<file path="config.mk">
export PLATFORM = ihp-sg13g2
export DESIGN_NAME = axil_reg_bank_flat
export DESIGN_NICKNAME = d
export VERILOG_FILES = /design/src/rtl/axil_reg_pkg.sv /design/src/rtl/axil_reg_bank_if.sv /design/src/rtl/axil_reg_strb_merge.sv /design/src/rtl/axil_reg_bank.sv /design/src/flat_wrapper.sv
export SDC_FILE = /design/constraint.sdc
export NUM_CORES = 1
export LEC_CHECK = 0
export BUFFER_PORTS_ARGS = -buffer_cell sg13g2_buf_4
export CAP_MARGIN = 40
export CORE_UTILIZATION = 54
export CTS_BUF_LIST = sg13g2_buf_4 sg13g2_buf_8
export CTS_CLUSTER_DIAMETER = 80
export DETAILED_ROUTE_END_ITERATION = 6
export GPL_TIMING_DRIVEN = 0
export PLACE_DENSITY = 0.87
export SLEW_MARGIN = 10
export SYNTH_ARGS = -nofsm -noshare
export SYNTH_HDL_FRONTEND = slang
export SYNTH_SLANG_ARGS = --single-unit
</file>
<file path="constraint.sdc">
create_clock -name clk -period 1.9 [get_ports clk]
set_clock_uncertainty 0.15 [all_clocks]
set_input_delay 0.095 -clock clk [delete_from_list [all_inputs] [get_ports clk]]
set_output_delay 0.095 -clock clk [all_outputs]
set_load 0.01 [all_outputs]
</file>
<file path="src/rtl/axil_reg_pkg.sv">
// Shared definitions for the AXI4-Lite register bank and its bus wrapper.
// The response encodings let the wrapper turn rd_err/wr_err into BRESP/RRESP.
package axil_reg_pkg;

  localparam logic [1:0] RESP_OKAY   = 2'b00;
  localparam logic [1:0] RESP_SLVERR = 2'b10;

  // Number of byte lanes (and therefore strobe bits) in a data word
  function automatic int byte_count(input int data_w);
    return data_w / 8;
  endfunction

endpackage

</file>
<file path="src/rtl/axil_reg_bank_if.sv">
// Software-side request/response channels of the register bank.
// The master modport is the AXI4-Lite channel FSM side; the slave modport is the bank.
interface axil_reg_bank_if
  import axil_reg_pkg::*;
#(
  parameter int DATA_W = 32,
  parameter int ADDR_W = 3
);

  localparam int STRB_W = byte_count(DATA_W);

  logic              rd_req;
  logic [ADDR_W-1:0] rd_addr;
  logic              rd_valid;
  logic [DATA_W-1:0] rd_data;
  logic              rd_err;

  logic              wr_req;
  logic [ADDR_W-1:0] wr_addr;
  logic [DATA_W-1:0] wr_data;
  logic [STRB_W-1:0] wr_strb;
  logic              wr_ack;
  logic              wr_err;

  modport master (
    output rd_req, rd_addr, wr_req, wr_addr, wr_data, wr_strb,
    input  rd_valid, rd_data, rd_err, wr_ack, wr_err
  );

  modport slave (
    input  rd_req, rd_addr, wr_req, wr_addr, wr_data, wr_strb,
    output rd_valid, rd_data, rd_err, wr_ack, wr_err
  );

endinterface

</file>
<file path="src/rtl/axil_reg_strb_merge.sv">
// Next-value logic for one register: hardware update forms the base value,
// then every software-strobed byte is laid on top, so software wins per byte.
module axil_reg_strb_merge
  import axil_reg_pkg::*;
#(
  parameter  int DATA_W = 32,
  localparam int STRB_W = byte_count(DATA_W)
) (
  input  logic [DATA_W-1:0] old_val,
  input  logic [DATA_W-1:0] sw_data,
  input  logic [STRB_W-1:0] sw_strb,
  input  logic              sw_en,
  input  logic [DATA_W-1:0] hw_data,
  input  logic              hw_en,
  output logic [DATA_W-1:0] next_val
);

  // Hardware data (or the held value) first, then the software bytes override it
  always_comb begin
    next_val = hw_en ? hw_data : old_val;
    if (sw_en) begin
      for (int b = 0; b < STRB_W; b++) begin
        if (sw_strb[b]) begin
          next_val[b*8 +: 8] = sw_data[b*8 +: 8];
        end
      end
    end
  end

endmodule

</file>
<file path="src/rtl/axil_reg_bank.sv">
// Parametrised register bank with byte strobes, read-only protection,
// a hardware update port and write-first read forwarding.
module axil_reg_bank
  import axil_reg_pkg::*;
#(
  parameter int                         DATA_W    = 32,
  parameter int                         NUM_REGS  = 8,
  parameter int                         ADDR_W    = $clog2(NUM_REGS),
  parameter logic [NUM_REGS-1:0]        RO_MASK   = '0,
  parameter logic [NUM_REGS*DATA_W-1:0] RESET_VAL = '0
) (
  input  logic                       clk,
  input  logic                       rst,
  axil_reg_bank_if.slave             bus,
  input  logic [NUM_REGS-1:0]        hw_we,
  input  logic [NUM_REGS*DATA_W-1:0] hw_wdata,
  output logic [NUM_REGS*DATA_W-1:0] reg_q
);

  logic [DATA_W-1:0]   regs     [NUM_REGS];
  logic [DATA_W-1:0]   next_val [NUM_REGS];
  logic [NUM_REGS-1:0] wr_hit;
  logic [NUM_REGS-1:0] rd_hit;
  logic [DATA_W-1:0]   rd_next;
  logic                wr_legal;

  // Address decode compares the full index, so out-of-range indices never alias
  for (genvar i = 0; i < NUM_REGS; i++) begin : g_reg
    assign wr_hit[i] = (bus.wr_addr == ADDR_W'(i));
    assign rd_hit[i] = (bus.rd_addr == ADDR_W'(i));
    assign reg_q[i*DATA_W +: DATA_W] = regs[i];

    axil_reg_strb_merge #(.DATA_W(DATA_W)) u_merge (
      .old_val  (regs[i]),
      .sw_data  (bus.wr_data),
      .sw_strb  (bus.wr_strb),
      .sw_en    (bus.wr_req && wr_hit[i] && !RO_MASK[i]),
      .hw_data  (hw_wdata[i*DATA_W +: DATA_W]),
      .hw_en    (hw_we[i]),
      .next_val (next_val[i])
    );
  end

  // A write is legal only when it lands on an existing, writable register
  assign wr_legal = |(wr_hit & ~RO_MASK);

  // Read bypass: return the value the addressed register takes at this edge
  always_comb begin
    rd_next = '0;
    for (int i = 0; i < NUM_REGS; i++) begin
      if (rd_hit[i]) begin
        rd_next = next_val[i];
      end
    end
  end

  // Register storage; reset overrides both software and hardware updates
  always_ff @(posedge clk) begin
    for (int i = 0; i < NUM_REGS; i++) begin
      if (rst) begin
        regs[i] <= RESET_VAL[i*DATA_W +: DATA_W];
      end else begin
        regs[i] <= next_val[i];
      end
    end
  end

  // One-cycle responses; rd_data holds until the next accepted read
  always_ff @(posedge clk) begin
    if (rst) begin
      bus.rd_valid <= 1'b0;
      bus.rd_data  <= '0;
      bus.rd_err   <= 1'b0;
      bus.wr_ack   <= 1'b0;
      bus.wr_err   <= 1'b0;
    end else begin
      bus.rd_valid <= bus.rd_req;
      bus.rd_err   <= bus.rd_req && !(|rd_hit);
      if (bus.rd_req) begin
        bus.rd_data <= rd_next;
      end
      bus.wr_ack <= bus.wr_req;
      bus.wr_err <= bus.wr_req && !wr_legal;
    end
  end

endmodule

</file>
<file path="src/flat_wrapper.sv">
// flat-port wrapper written by rule: the top's interface ports become plain ports
module axil_reg_bank_flat import axil_reg_pkg::*;
#(
  parameter int                         DATA_W    = 32,
  parameter int                         NUM_REGS  = 8,
  parameter int                         ADDR_W    = $clog2(NUM_REGS),
  parameter logic [NUM_REGS-1:0]        RO_MASK   = '0,
  parameter logic [NUM_REGS*DATA_W-1:0] RESET_VAL = '0
)
  (clk, rst, hw_we, hw_wdata, reg_q, bus_rd_req, bus_rd_addr, bus_wr_req, bus_wr_addr, bus_wr_data, bus_wr_strb, bus_rd_valid, bus_rd_data, bus_rd_err, bus_wr_ack, bus_wr_err);
  axil_reg_bank_if #(.DATA_W(DATA_W), .ADDR_W(ADDR_W)) bus_i ();
  input  logic clk;
  input  logic rst;
  input  logic [NUM_REGS-1:0] hw_we;
  input  logic [NUM_REGS*DATA_W-1:0] hw_wdata;
  output logic [NUM_REGS*DATA_W-1:0] reg_q;
  input wire logic [$bits(bus_i.rd_req)-1:0] bus_rd_req;
  input wire logic [$bits(bus_i.rd_addr)-1:0] bus_rd_addr;
  input wire logic [$bits(bus_i.wr_req)-1:0] bus_wr_req;
  input wire logic [$bits(bus_i.wr_addr)-1:0] bus_wr_addr;
  input wire logic [$bits(bus_i.wr_data)-1:0] bus_wr_data;
  input wire logic [$bits(bus_i.wr_strb)-1:0] bus_wr_strb;
  output wire logic [$bits(bus_i.rd_valid)-1:0] bus_rd_valid;
  output wire logic [$bits(bus_i.rd_data)-1:0] bus_rd_data;
  output wire logic [$bits(bus_i.rd_err)-1:0] bus_rd_err;
  output wire logic [$bits(bus_i.wr_ack)-1:0] bus_wr_ack;
  output wire logic [$bits(bus_i.wr_err)-1:0] bus_wr_err;
  assign bus_i.rd_req = bus_rd_req;
  assign bus_i.rd_addr = bus_rd_addr;
  assign bus_i.wr_req = bus_wr_req;
  assign bus_i.wr_addr = bus_wr_addr;
  assign bus_i.wr_data = bus_wr_data;
  assign bus_i.wr_strb = bus_wr_strb;
  assign bus_rd_valid = bus_i.rd_valid;
  assign bus_rd_data = bus_i.rd_data;
  assign bus_rd_err = bus_i.rd_err;
  assign bus_wr_ack = bus_i.wr_ack;
  assign bus_wr_err = bus_i.wr_err;
  axil_reg_bank #(.DATA_W(DATA_W), .NUM_REGS(NUM_REGS), .ADDR_W(ADDR_W), .RO_MASK(RO_MASK), .RESET_VAL(RESET_VAL)) u_core (.clk(clk), .rst(rst), .bus(bus_i), .hw_we(hw_we), .hw_wdata(hw_wdata), .reg_q(reg_q));
endmodule
</file>
Word level (Yosys, flattened, before mapping)
Memories as Yosys holds them, arrays and structs flattened.
Index checks and enable logic that the tools add are counted.
{ "op_classes": {"eq_ne": 14, "n_mux": 67, "bitwise": 8, "n_reduce_logical": 16} }
{ "op_table": {"columns": ["cell", "n"], "rows": [
  ["two-way mux 32 bit", 32],
  ["two-way mux 8 bit", 32],
  ["== test 3 bit, second input constant", 8],
  ["OR reduction 8 bit", 2],
  ["== test 3 x 2 -> 1 bit, second input constant", 4],
  ["logical AND 1 bit", 10],
  ["OR 1 bit", 8],
  ["== test 3 x 1 -> 1 bit, second input constant", 2],
  ["zero test 3 bit", 2],
  ["two-way mux 1 bit", 3],
  ["zero test 1 bit", 2]
]} }
{ "word_totals": {"regBits": 36, "ramBits": 256, "input_bits": 310, "output_inout_bits": 292, "wordCells": 111, "n_memories": 1} }
{ "memory_table": {"columns": ["memory", "words", "word_bits", "rd", "rd_ports_with_merged_regs", "write_ports", "line", "source"], "rows": [
  ["u_core.regs", 8, 32, 8, 0, 8, "axil_reg_bank.sv:20", "logic [DATA_W-1:0] regs [NUM_REGS];"]
]} }

Longest topological paths before layout
Gate-level depths: netlist of run 1.
{ "logic_depth": {"word_depth": 11, "depth_mapped": 10, "depth_no_buf": 6} }

Hierarchy
From an unflattened synthesis of run 1, not the netlist that was laid out.
{ "unflattened": {"hier_cells": 1579, "area_unflattened_um2": 33117.1} }
{ "by_module_without_submodules": {"columns": ["module", "n_inst", "cells_per_inst", "area_each_um2", "seq_area_each_um2"], "rows": [
  ["axil_reg_bank", 1, 1003, 21998.5, 14206.8],
  ["axil_reg_strb_merge", 8, 72, 1389.8, 0.0]
]} }

Worst setup path after synthesis of run 1
No wires, ideal clock.
{ "synth_path": {"kind": "in2reg", "start": "in bus_wr_addr[2]", "end": "reg u_core.bus.rd_data[30] (netlist name)", "setup_time_ns": 0.123, "arrival_ns": 1.063, "required_time_ns": 1.627, "slack_ns": 0.564, "stages": 10, "n_path_buf": 4, "cell_sequence": "buf_8 buf_16 and3_1 buf_8 and2_1 buf_4 mux2_1 a221oi_1 nand2b_1 a21oi_1"} }
{ "synth_via": {"elab_chain_cells": 11, "elab_cells_between_ends": 32, "classes_between": "7 x eq/ne; 16 x mux; 9 x reduce/logical"} }
{ "synth_lines": {"columns": ["element", "line", "source"], "rows": [
  ["start, declared", "flat_wrapper.sv:20", "input wire logic [$bits(bus_i.wr_addr)-1:0] bus_wr_addr;"],
  ["zero test 3 bit", "axil_reg_bank.sv:29", "assign wr_hit[i] = (bus.wr_addr == ADDR_W'(i));"],
  ["logical AND 1 bit", "axil_reg_bank.sv:37", ".sw_en (bus.wr_req && wr_hit[i] && !RO_MASK[i]),"],
  ["two-way mux 32 bit", "axil_reg_strb_merge.sv:21", "if (sw_en) begin"],
  ["two-way mux 32 bit (7 in series)", "axil_reg_bank.sv:51", "if (rd_hit[i]) begin"],
  ["two-way mux 32 bit (*)", "axil_reg_bank.sv:51", null]
]} }
Every way passes the cells marked *; elsewhere a longest branch is shown, timed or not.
A chain may end at the register's enable or synchronous reset.

Worst setup path after layout of run 1
{ "layout_path": {"start": "in hw_we[7]", "end": "reg u_core.bus.rd_data[15] (netlist name)"} }
{ "layout_via": {"elab_chain_cells": 4} }
{ "layout_lines": {"columns": ["element", "line", "source"], "rows": [
  ["start, declared", "flat_wrapper.sv:14", "input logic [NUM_REGS-1:0] hw_we;"],
  ["two-way mux 32 bit (*)", "axil_reg_strb_merge.sv:20", "next_val = hw_en ? hw_data : old_val;"],
  ["two-way mux 8 bit", "axil_reg_strb_merge.sv:23", "if (sw_strb[b]) begin"],
  ["two-way mux 32 bit (*)", "axil_reg_strb_merge.sv:21", null],
  ["two-way mux 32 bit (*)", "axil_reg_bank.sv:51", null]
]} }
Marked as above.

==> results of run 1 <==
through the flow:
stage	util [%]	setup WS (ns)	instance area, sq um	std cells	setup TNS (ns)
after floorplan	-	0.564	34400	2076	0
after global placement	71.7	-0.0424	42400	2625	-0.118
after detailed placement	73.2	-0.570	43300	2746	-13.63
after CTS	77.2	0.00410	45600	2870	0
after global routing	77.3	0.00453	45700	2872	0
final	77.3	-0.0221	45700	2872	-0.0221
registers in the layout, indices dropped and copies added, names as in the netlist:
register and flops:
u_core.bus.wr_ack 1, u_core.bus.rd_data 32, u_core.regs 256, u_core.bus.rd_valid 1
layout make-up:
type	instances	area, sq um	share of cell area, %
Sequential cell	290	14200	31.1
Clock inverter	3	21.8	0.0476
Clock buffer	49	1160	2.53
Buffer	204	2190	4.79
Multi-Input combinational cell	1275	15800	34.7
Tie cell	292	2120	4.64
Timing Repair Buffer	744	10100	22.1
Inverter	15	87.1	0.191
cells in the mapped netlist (all sizes together), types with 2 or more instances:
| cell type | count |
|---|---|
| nand3 | 7 |
| or2 | 3 |
| a21oi | 99 |
| dfrbpq | 290 |
| buf | 204 |
| nand3b | 8 |
| o21ai | 101 |
| nand2 | 53 |
| and4 | 2 |
| a21o | 6 |
| nor4 | 8 |
| nor2 | 66 |
| inv | 15 |
| nand2b | 25 |
| a221oi | 31 |
| nor3 | 46 |
| a22oi | 76 |
| mux2 | 426 |
| nand4 | 3 |
| and2 | 240 |
| and3 | 27 |
| nor2b | 46 |
placed cells by master, fill, tap and decap left out, types with 2 or more instances in the layout:
master	n
buf_1	192
buf_8	68
and4_1	2
nor4_1	6
o21ai_1	101
and2_1	240
inv_1	14
nor4_2	2
tiehi	290
nor2_1	56
nor2_2	10
nand2b_1	24
buf_4	583
dfrbpq_1	290
or2_1	3
and3_1	27
nand3_1	7
a22oi_1	76
tielo	2
mux2_1	426
dlygate4sd3_1	73
nor3_2	6
a21oi_1	99
a21o_1	6
nand4_1	3
nor3_1	40
nand2_2	4
inv_2	3
nor2b_1	45
a221oi_1	31
buf_2	80
nand3b_1	8
nand2_1	49
cell families (layout without fill, tap and decap cells):
| logic type | after synthesis | count (layout) |
|---|---|---|
| AND/OR/NAND/NOR | 535 | 535 |
| AO/OA/AOI/OAI | 313 | 313 |
| XOR/XNOR | 1 | 1 |
| buffers and inverters | 219 | 1015 |
| other | 2 | 292 |
| flip-flops | 290 | 290 |
| multiplexers | 426 | 426 |
metal layers:
metal	vias to the layer above	routed length, microns
Metal5	-	2570
Metal3	1724	62500
Metal2	9351	58000
Metal4	188	19300
Metal1	8364	-
worst register-to-register path, stage by stage, from the launching register on:
cell and delay, ns:
dfrbpq_1 0.18, nand2b_1 0.04, a22oi_1 0.07, a21oi_1 0.14, o21ai_1 0.10, nor4_1 0.30, a21oi_1 0.14
worst paths after layout:
path / slack (ns) / to / depth (start not counted) / from
setup / recovery: -0.02 / u_core.bus.rd_data[15] / 10 / hw_we[7]
hold / removal: 0.02 / u_core.bus.rd_data[0] / 5 / bus_rd_addr[0]
setup reg to reg: 0.64 / u_core.bus.rd_data[15] / 6 / u_core.regs[1][111]
hold reg to reg: 0.20 / u_core.bus.rd_data[14] / 2 / u_core.bus.rd_data[14]
where the power goes:
part,internal [mW],total (mW),switching [mW]
sequential,8.70,8.88,0.171
combinational,1.49,2.97,1.48
clock,1.91,3.63,1.72
total,12.1,15.5,3.37
what timing repair did:
action	CTS	global route
setup buffers	0	0
hold buffers	72	1
cloned	0	0
resized for setup	7	10
endpoints found under the setup margin	17	23
endpoints found under the hold margin	57	1
==> impl_metrics.toml, run 1 <==
[status]
status = "complete, but fails checks"
violations = "negative setup slack"

[drt]
wl_per_cell_microns = 49.6
vias = 19600
viasPerCell = 6.83
drc = 0
firstDrtPassIters = 5
postRouteAntennaNets = 0
drt-total-wl_microns = 142000
drt_iter0_drc = 2170

[clocking]
cts_max_level = 3
ctsLongestPathBuffers = 3
clock-sinks = 290
worstSkewPairLatency_ns = 0.30
cts_tree = "done"
cts_root_buf = "buf_8"
clkTransAtPathRegs_ns = 0.03
cts-buffers-inserted = 46

[logic_synthesis]
synth-warning-count = 1
synth.area.mux_share_pct = 23.9
synthCells = 1786
synthSimpleGateAreaFrac_pct = 15.2
synth_compound_area_share_pct = 9.79
synth_area_sq_mm = 0.0323
synth_top_area_cell = "dfrbpq_1"
avgSynthCellArea_sq_um = 18.1
synth_comb_area_leader = "multiplexers"
yosys.area.top_type_share_pct = 44.0
ys_dominant_reg_cell = "dfrbpq_1"
synth_top_cells_by_area = "dfrbpq_1 44%, mux2_1 24%, and2_1 6.7%, o21ai_1 2.8%, a21oi_1 2.8%"
synth_cell_type_count = 37
ys_seq_elements = 290
synthXorXnorAreaFrac_pct = 0.0449
synth-seq-area-share_pct = 44.0

[worst_setup_path]
critPathSlowestCell = "buf_1"
cp-end-kind = "flip-flop"
worst_ep_arrival_time_ns = 1.93
slowest_delay_ns = 0.37
crit_family = "buffers and inverters"
path_class = "in2reg"
worstPathRequired_ns = 1.91
path_buf_inv = 4
cp-start-kind = "input port"
crit_chain = "buf_2 > buf_2 > buf_2 > buf_1 > nand2b_1 > a22oi_1 > a21oi_1 > o21ai_1 > nor4_1 > a21oi_1"
path_max_fanout = 8
cp_common_cell = "buf_2"

[timing]
relSlewSlack_pct = 67.6
period_share_pct = 101
timing.fmax_mhz = 520
drv_fanout = 0
fin_crit_ns = 1.92
slew_viol_final = 0
finalHoldViolCount = 0
rsz0062_at_grt = "no"
tightest_slew_ns = 0.811
final-setup-viol-count = 1
setup_ws_ns = -0.0221
worst_hold_slack_ns = 0.0216

[floorplan]
pin_count = 602
die_w_microns = 280
well_tap_count = 0
die-area_sq_mm = 0.0782
core.rowCount = 64
coreArea_sq_mm = 0.0591
die_y_microns = 280
initial_core_util_pct = 54.7

[placed_design]
gp_congestion = 0.603
hpwlAfterDp_microns = 115000
portBuffers = 549

[grt]
globalRoutemetal4Util_pct = 6.01
grt_use_total_pct = 23.1
first_global_vias = 18800
grt_pass1_wl_microns = 188000
grtUsagemetal2_pct = 50.3
grt_overflow = 0
grt_max_degree = 11
grt-busiest-layer = "Metal2"
use_metal3_pct = 37.0
antenna_found_initial = 0

[final_layout]
drive_above_1_share_pct = 26.5
area_growth_pct = 41.4
n_antenna_cell = 0
num-fill-cells = 2381
layout.nets = 3178

[power_and_ir_drop]
max-vdd-ir-drop_mv = 7.14
p_leak_nw = 1260
power.density_mw_per_mm2 = 339
total_power_mw = 15.5

[job]
drv_cap = 0

[worst_hold_path]
min_path_type = "in2reg"
Note: power is estimated with default switching activity, not from simulation.
==> inputs of run 2 (changes only) <==
--- a/config.mk
+++ b/config.mk
@@ -7,9 +7,10 @@
 export LEC_CHECK = 0
 export BUFFER_PORTS_ARGS = -buffer_cell sg13g2_buf_4
 export CAP_MARGIN = 40
+export CORE_ASPECT_RATIO = 1.4
 export CORE_UTILIZATION = 54
 export CTS_BUF_LIST = sg13g2_buf_4 sg13g2_buf_8
-export CTS_CLUSTER_DIAMETER = 80
+export CTS_CLUSTER_DIAMETER = 50
 export DETAILED_ROUTE_END_ITERATION = 6
 export GPL_TIMING_DRIVEN = 0
 export PLACE_DENSITY = 0.87
==> run 2 against run 1 <==
  * The flow still finishes with violations (negative setup slack)
  * Critical path depth fell by 2
  * Clock power rose by 15%
  * Routed wire length rose by 1.5%
  * Die area rose by 0.31%
  * Non-clock buffer count rose by 15
  * Setup slack got worse by 0.034 ns
  * Cell area rose by 1.3%
  * Core utilization rose by 0.74 points
  * Cell count rose by 1.3%
  * Largest power group unchanged
==> impl_metrics.toml, run 2 (synthesis gave the netlist of run 1 again) <==
[power_and_ir_drop]
p_leak_nw = 1250
combPwrFrac_pct = 18.7
switching_power_mw = 3.52
clock_power_share_pct = 26.0
max-vdd-ir-drop_mv = 7.97
power.density_mw_per_mm2 = 347
p_seq_share_pct = 55.3
total_power_mw = 16.1
switching_share_pct = 21.9
internal_power_mw = 12.5

[final_layout]
layout.nets = 3197
final_common_cell = "buf_4"
largest_reg_flops = 256
layout_common_cells = "584 x buf_4, 426 x mux2_1, 290 x dfrbpq_1, 290 x tiehi, 240 x and2_1"
drive_above_1_share_pct = 26.7
finalInstanceArea_sq_mm = 0.0463
n_antenna_cell = 0
largest-register = "u_core.regs"
reg_top3 = "u_core.regs x256, u_core.bus.rd_data x32"
num-fill-cells = 2354
area_growth_pct = 43.2
final_cells = 2910

[status]
violations = "negative setup slack"
status = "complete, but fails checks"

[worst_setup_path]
cp-end-kind = "flip-flop"
path_max_fanout = 8
reg2reg_from = "u_core.regs[0][13]"
path_class = "in2reg"
rrSetupSlack_ns = 0.60
worstPathRequired_ns = 1.94
worst_ep_arrival_time_ns = 1.99
r2r_end = "u_core.regs[0][13]"
reg2regPathDepth = 5
crit_start = "hw_we[3]"
cp-start-kind = "input port"
worstSetupEndpoint = "u_core.regs[0][125]"

[grt]
first_global_vias = 19200
grt_pass1_wl_microns = 192000
grt_use_total_pct = 23.5
antenna_found_initial = 0
grt_max_degree = 11
grt_overflow = 0

[timing]
tightest_slew_ns = 0.608
fin_crit_ns = 1.96
final-setup-viol-count = 4
worst_hold_slack_ns = 0.0221
period_share_pct = 103
relSlewSlack_pct = 75.8
drv_fanout = 0
timing.fmax_mhz = 511
setup_ws_ns = -0.0562
rsz0062_at_grt = "no"
slew_viol_final = 0
finalHoldViolCount = 0

[floorplan]
coreArea_sq_mm = 0.0593
core.rowCount = 76
well_tap_count = 0
initial_core_util_pct = 54.5
die_y_microns = 324
die-area_sq_mm = 0.0785
die_w_microns = 242
pin_count = 602

[clocking]
cts_tree = "done"
clock-sinks = 290
ctsLongestPathBuffers = 3
cts-buffers-inserted = 50
clkTransAtPathRegs_ns = 0.03
cts_max_level = 3
cts_root_buf = "buf_8"
worstSkewPairLatency_ns = 0.31
postCtsSetupBuffers = 0

[drt]
drt-total-wl_microns = 145000
wl_per_cell_microns = 49.7
drc = 0
drt_iter0_drc = 2402
postRouteAntennaNets = 0
firstDrtPassIters = 5
viasPerCell = 6.87
vias = 20000

[placed_design]
placed_area_sq_mm = 0.0433
dp.cells = 2746
gp_congestion = 0.598
hpwlAfterDp_microns = 114000
dp_slack_ns = -0.677
portBuffers = 549

[worst_hold_path]
min_path_type = "in2reg"

[job]
drv_cap = 0
[run 2: stage by stage]
stage	TNS, ns	utilization [%]
after floorplan	0	-
after global placement	-0.371	71.5
after detailed placement	-15.05	73.0
after CTS	0	77.9
after global routing	0	78.0
final	-0.0950	78.0
[run 2: what timing repair did]
| action | 4_1_cts | 5_1_grt |
|---|---|---|
| resized for setup | 8 | 13 |
| hold endpoints to repair | 70 | 4 |
| pin swaps | 0 | 1 |
| hold buffers | 84 | 4 |
| setup endpoints to repair | 18 | 25 |
[run 2: cell type report]
class | instances | area, sq um | share of cell area, %
multi-input cells | 1275 | 15800 | 34.2
flip-flops and latches | 290 | 14200 | 30.7
repair buffers | 759 | 10300 | 22.3
plain buffers | 204 | 2200 | 4.74
tie cells | 292 | 2120 | 4.58
clock buffers | 59 | 1390 | 3.01
clock inverters | 16 | 114 | 0.247
inverters | 15 | 87.1 | 0.188
[run 2: worst min path at each step]
stage	from	to	slack, ns	cells past startpoint
global route	hw_wdata[85]	u_core.regs[0][85]	0.001	4
detailed placement	u_core.bus.rd_data[17]	u_core.bus.rd_data[17]	0.17	2
CTS	hw_wdata[245]	u_core.regs[1][117]	0.0004	4
global placement	u_core.bus.rd_data[4]	u_core.bus.rd_data[4]	0.17	2
floorplan	bus_rd_req	u_core.bus.rd_valid	0.07	2
finish	bus_wr_data[21]	u_core.regs[1][85]	0.02	4
[run 2: worst max-delay path: stages]
cell           delay, ns
buf_4               0.08
buf_1               0.38
buf_1               0.33
buf_2               0.30
a21oi_1             0.15
o21ai_1             0.15
dlygate4sd3_1       0.42
and2_1              0.09
[run 2: power by group through the flow]
stage	clock network, mW	logic [mW]	registers, mW
after detailed placement	0	2.73	8.94
final	4.18	3.00	8.88
after CTS	4.05	2.88	8.86
after global routing	4.32	3.12	8.89
after floorplan	0	1.25	8.96
after global placement	0	2.59	8.92
[run 2: layer usage]
metal   global-route usage (%)  share of wire [%]  vias up  wire (microns)
Metal1                       -                  -     8410               -
Metal2                    52.9                 42     9645           60900
Metal3                    35.5                 42     1798           60500
Metal4                    7.65                 15      137           21600
Metal5                   0.329                1.1        -            1560
==> inputs of run 3 (changes only) <==
--- a/config.mk
+++ b/config.mk
@@ -5,15 +5,16 @@
 export SDC_FILE = /design/constraint.sdc
 export NUM_CORES = 1
 export LEC_CHECK = 0
+export ABC_AREA = 1
 export BUFFER_PORTS_ARGS = -buffer_cell sg13g2_buf_4
 export CAP_MARGIN = 40
 export CORE_ASPECT_RATIO = 1.4
-export CORE_UTILIZATION = 54
+export CORE_UTILIZATION = 55
 export CTS_BUF_LIST = sg13g2_buf_4 sg13g2_buf_8
 export CTS_CLUSTER_DIAMETER = 50
 export DETAILED_ROUTE_END_ITERATION = 6
 export GPL_TIMING_DRIVEN = 0
-export PLACE_DENSITY = 0.87
+export PLACE_DENSITY = 0.88
 export SLEW_MARGIN = 10
 export SYNTH_ARGS = -nofsm -noshare
 export SYNTH_HDL_FRONTEND = slang
==> run 3 against run 2 <==
  * The flow still finishes with violations (negative setup slack)
  * Critical path depth grew 7
  * Core utilization grew 4.2 points
  * Clock-buffer cell count increased by 2
  * Sequential share of layout area is 2.3 points lower
  * Non-clock buffer count increased by 203
  * Global-route usage up 0.99 points
  * Area after synthesis increased by 4.7%
  * Worst hold slack lost 0.00064 ns
  * Combinational power grew 9.7%
  * Critical endpoint is now u_core.bus.rd_data[30]
  * Largest cell class unchanged
  * Highest routed layer unchanged
==> impl_metrics.toml, run 3 <==
[status]
status = "complete, but fails checks"
violations = "negative setup slack"

[timing]
final-setup-viol-count = 3
timing.setup.tns_ns = -0.0193
timing.fmax_mhz = 524
tightest_slew_ns = 0.354
worst_hold_slack_ns = 0.0215
relSlewSlack_pct = 85.9
drv_fanout = 0
fin_crit_ns = 1.91
slew_viol_final = 0
period_share_pct = 100
setup_ws_ns = -0.00727
finalHoldViolCount = 0

[drt]
postRouteAntennaNets = 0
wl_per_cell_microns = 41.4
drt_iter0_drc = 2923
firstDrtPassIters = 5
drt-total-wl_microns = 155000
viasPerCell = 6.69
vias = 25000
drc = 0

[floorplan]
pin_count = 602
die_w_microns = 245
initial_core_util_pct = 55.6
die-area_sq_mm = 0.0804
core.rowCount = 77
die_y_microns = 329
coreArea_sq_mm = 0.0609
well_tap_count = 0

[worst_setup_path]
path_class = "in2reg"
crit_chain = "buf_4 > dlygate4sd3_1 > inv_2 > nor2_2 > buf_8 > buf_1 > nand3_1 > buf_4 > buf_2 > nand2_1 > o21ai_1 > buf_2 > nor2_2 > nor3_2 > a21oi_1"
r2r_end = "u_core.bus.rd_data[10]"
worst_ep_arrival_time_ns = 1.94
slowest_delay_ns = 0.38
cp-end-kind = "flip-flop"
reg2reg_from = "u_core.regs[1][106]"
rrSetupSlack_ns = 0.43
cp-start-kind = "input port"
reg2regPathDepth = 6
worstPathRequired_ns = 1.93
crit_start = "bus_wr_req"
critPathSlowestCell = "dlygate4sd3_1"
path_max_fanout = 8

[final_layout]
layout_common_cells = "619 x buf_4, 393 x nand2_1, 369 x o21ai_1"
largest-register = "u_core.regs"
largest_reg_flops = 256
num-fill-cells = 2324
reg_top3 = "u_core.regs x256, u_core.bus.rd_data x32"
finalInstanceArea_sq_mm = 0.0501
final_common_cell = "buf_4"
seq_area_sq_mm = 0.0142
area_growth_pct = 48.0
drive_above_1_share_pct = 23.2
n_antenna_cell = 0
post-route-util_pct = 82.3
multi_input_comb_area_sq_mm = 0.0166
final_cells = 3734
layout.nets = 4018

[worst_hold_path]
min_to = "u_core.regs[0][61]"
hp-start = "hw_wdata[61]"
min_path_type = "in2reg"
whs_path_depth = 5

[power_and_ir_drop]
max-vdd-ir-drop_mv = 9.93
p_leak_nw = 1150
power.density_mw_per_mm2 = 330
total_power_mw = 16.6

[clocking]
cts-buffers-inserted = 51
clkTransAtPathRegs_ns = 0.04
ctsLongestPathBuffers = 3
cts_max_level = 3
cts_root_buf = "buf_8"
cts_tree = "done"
clock-sinks = 290
worstSkewPairLatency_ns = 0.32

[logic_synthesis]
synth.area.mux_share_pct = 0
synth_top_cells_by_area = "dfrbpq_1 42%, o21ai_1 9.9%, nand3_1 8.4%, nand2_1 8.4%, nand2b_1 6.9%"
synthSimpleGateAreaFrac_pct = 38.6
synth_comb_area_leader = "simple AND/OR/NAND/NOR gates"
synth-warning-count = 1
synth-seq-area-share_pct = 42.0
synth_cell_type_count = 25
synthXorXnorAreaFrac_pct = 0
synth_compound_area_share_pct = 10.4
yosys.area.top_type_share_pct = 42.0
avgSynthCellArea_sq_um = 13.9
synth_area_sq_mm = 0.0339
synth_most_common_cell = "nand2_1"
synth_top_area_cell = "dfrbpq_1"
ys_dominant_reg_cell = "dfrbpq_1"
ys_seq_elements = 290
synthCells = 2428
ys_top_cells_by_count = "393 x nand2_1, 369 x o21ai_1, 315 x nand3_1"

[grt]
grt_pass1_wl_microns = 209000
grt_overflow = 0
grt_use_total_pct = 24.5
grt_max_degree = 9
antenna_found_initial = 0
first_global_vias = 23800

[placed_design]
placed_area_sq_mm = 0.0455
dp.cells = 3468
dp_slack_ns = -0.375
portBuffers = 564
hpwlAfterDp_microns = 126000
gp_congestion = 0.604

[job]
drv_cap = 0
[run 3: cell families (layout without fill, tap and decap cells)]
logic type             after synthesis  in the layout
AOI/OAI and AO/OA                  390            390
buffers and inverters              283           1299
DFF                                290            290
other                                2            292
and+or+nand+nor                   1463           1463
[run 3: worst max path at each step]
stage	depth (start not counted)	slack, ns	end
floorplan	13	0.70	u_core.bus.rd_data[5]
global placement	12	0.23	u_core.bus.rd_data[10]
detailed placement	12	-0.38	u_core.bus.rd_data[8]
CTS	11	0.02	u_core.regs[1][40]
global route	14	-0.03	u_core.bus.rd_data[30]
finish	15	-0.007	u_core.bus.rd_data[30]
[run 3: layer usage]
metal | up-vias | GRT usage [%] | routed length, microns
Metal1 | 10700 | - | -
Metal2 | 11700 | 53.5 | 59500
Metal3 | 2431 | 34.9 | 61600
Metal5 | - | 0.0613 | 1090
Metal4 | 160 | 12.4 | 32400
[run 3: cell type report]
type / count / share of cell area [%]
Multi-Input combinational cell: 1853 / 33.2
Sequential cell: 290 / 28.4
Timing Repair Buffer: 937 / 25.1
Buffer: 229 / 5.39
Tie cell: 292 / 4.23
Clock buffer: 61 / 2.87
Inverter: 54 / 0.634
Clock inverter: 18 / 0.261
[run 3: worst max-delay path, delay by kind of cell]
| kind | cells | cell delay [ns] |
|---|---|---|
| buf+inv | 8 | 1.16 |
| simple gates | 5 | 0.51 |
| compound gates | 2 | 0.16 |
[run 3: repair_timing]
action,CTS,global route
gates resized for setup,2,13
endpoints found under the setup margin,3,22
gates cloned,0,0
pin swaps,0,3
hold buffers,180,2
setup buffers,0,5
hold endpoints to repair,169,2
[run 3: power breakdown]
group          switching [mW]  total, mW  internal, mW
registers               0.218       8.97          8.75
clock network            1.89       4.30          2.41
logic                    1.74       3.29          1.54
total                    3.85       16.6          12.7
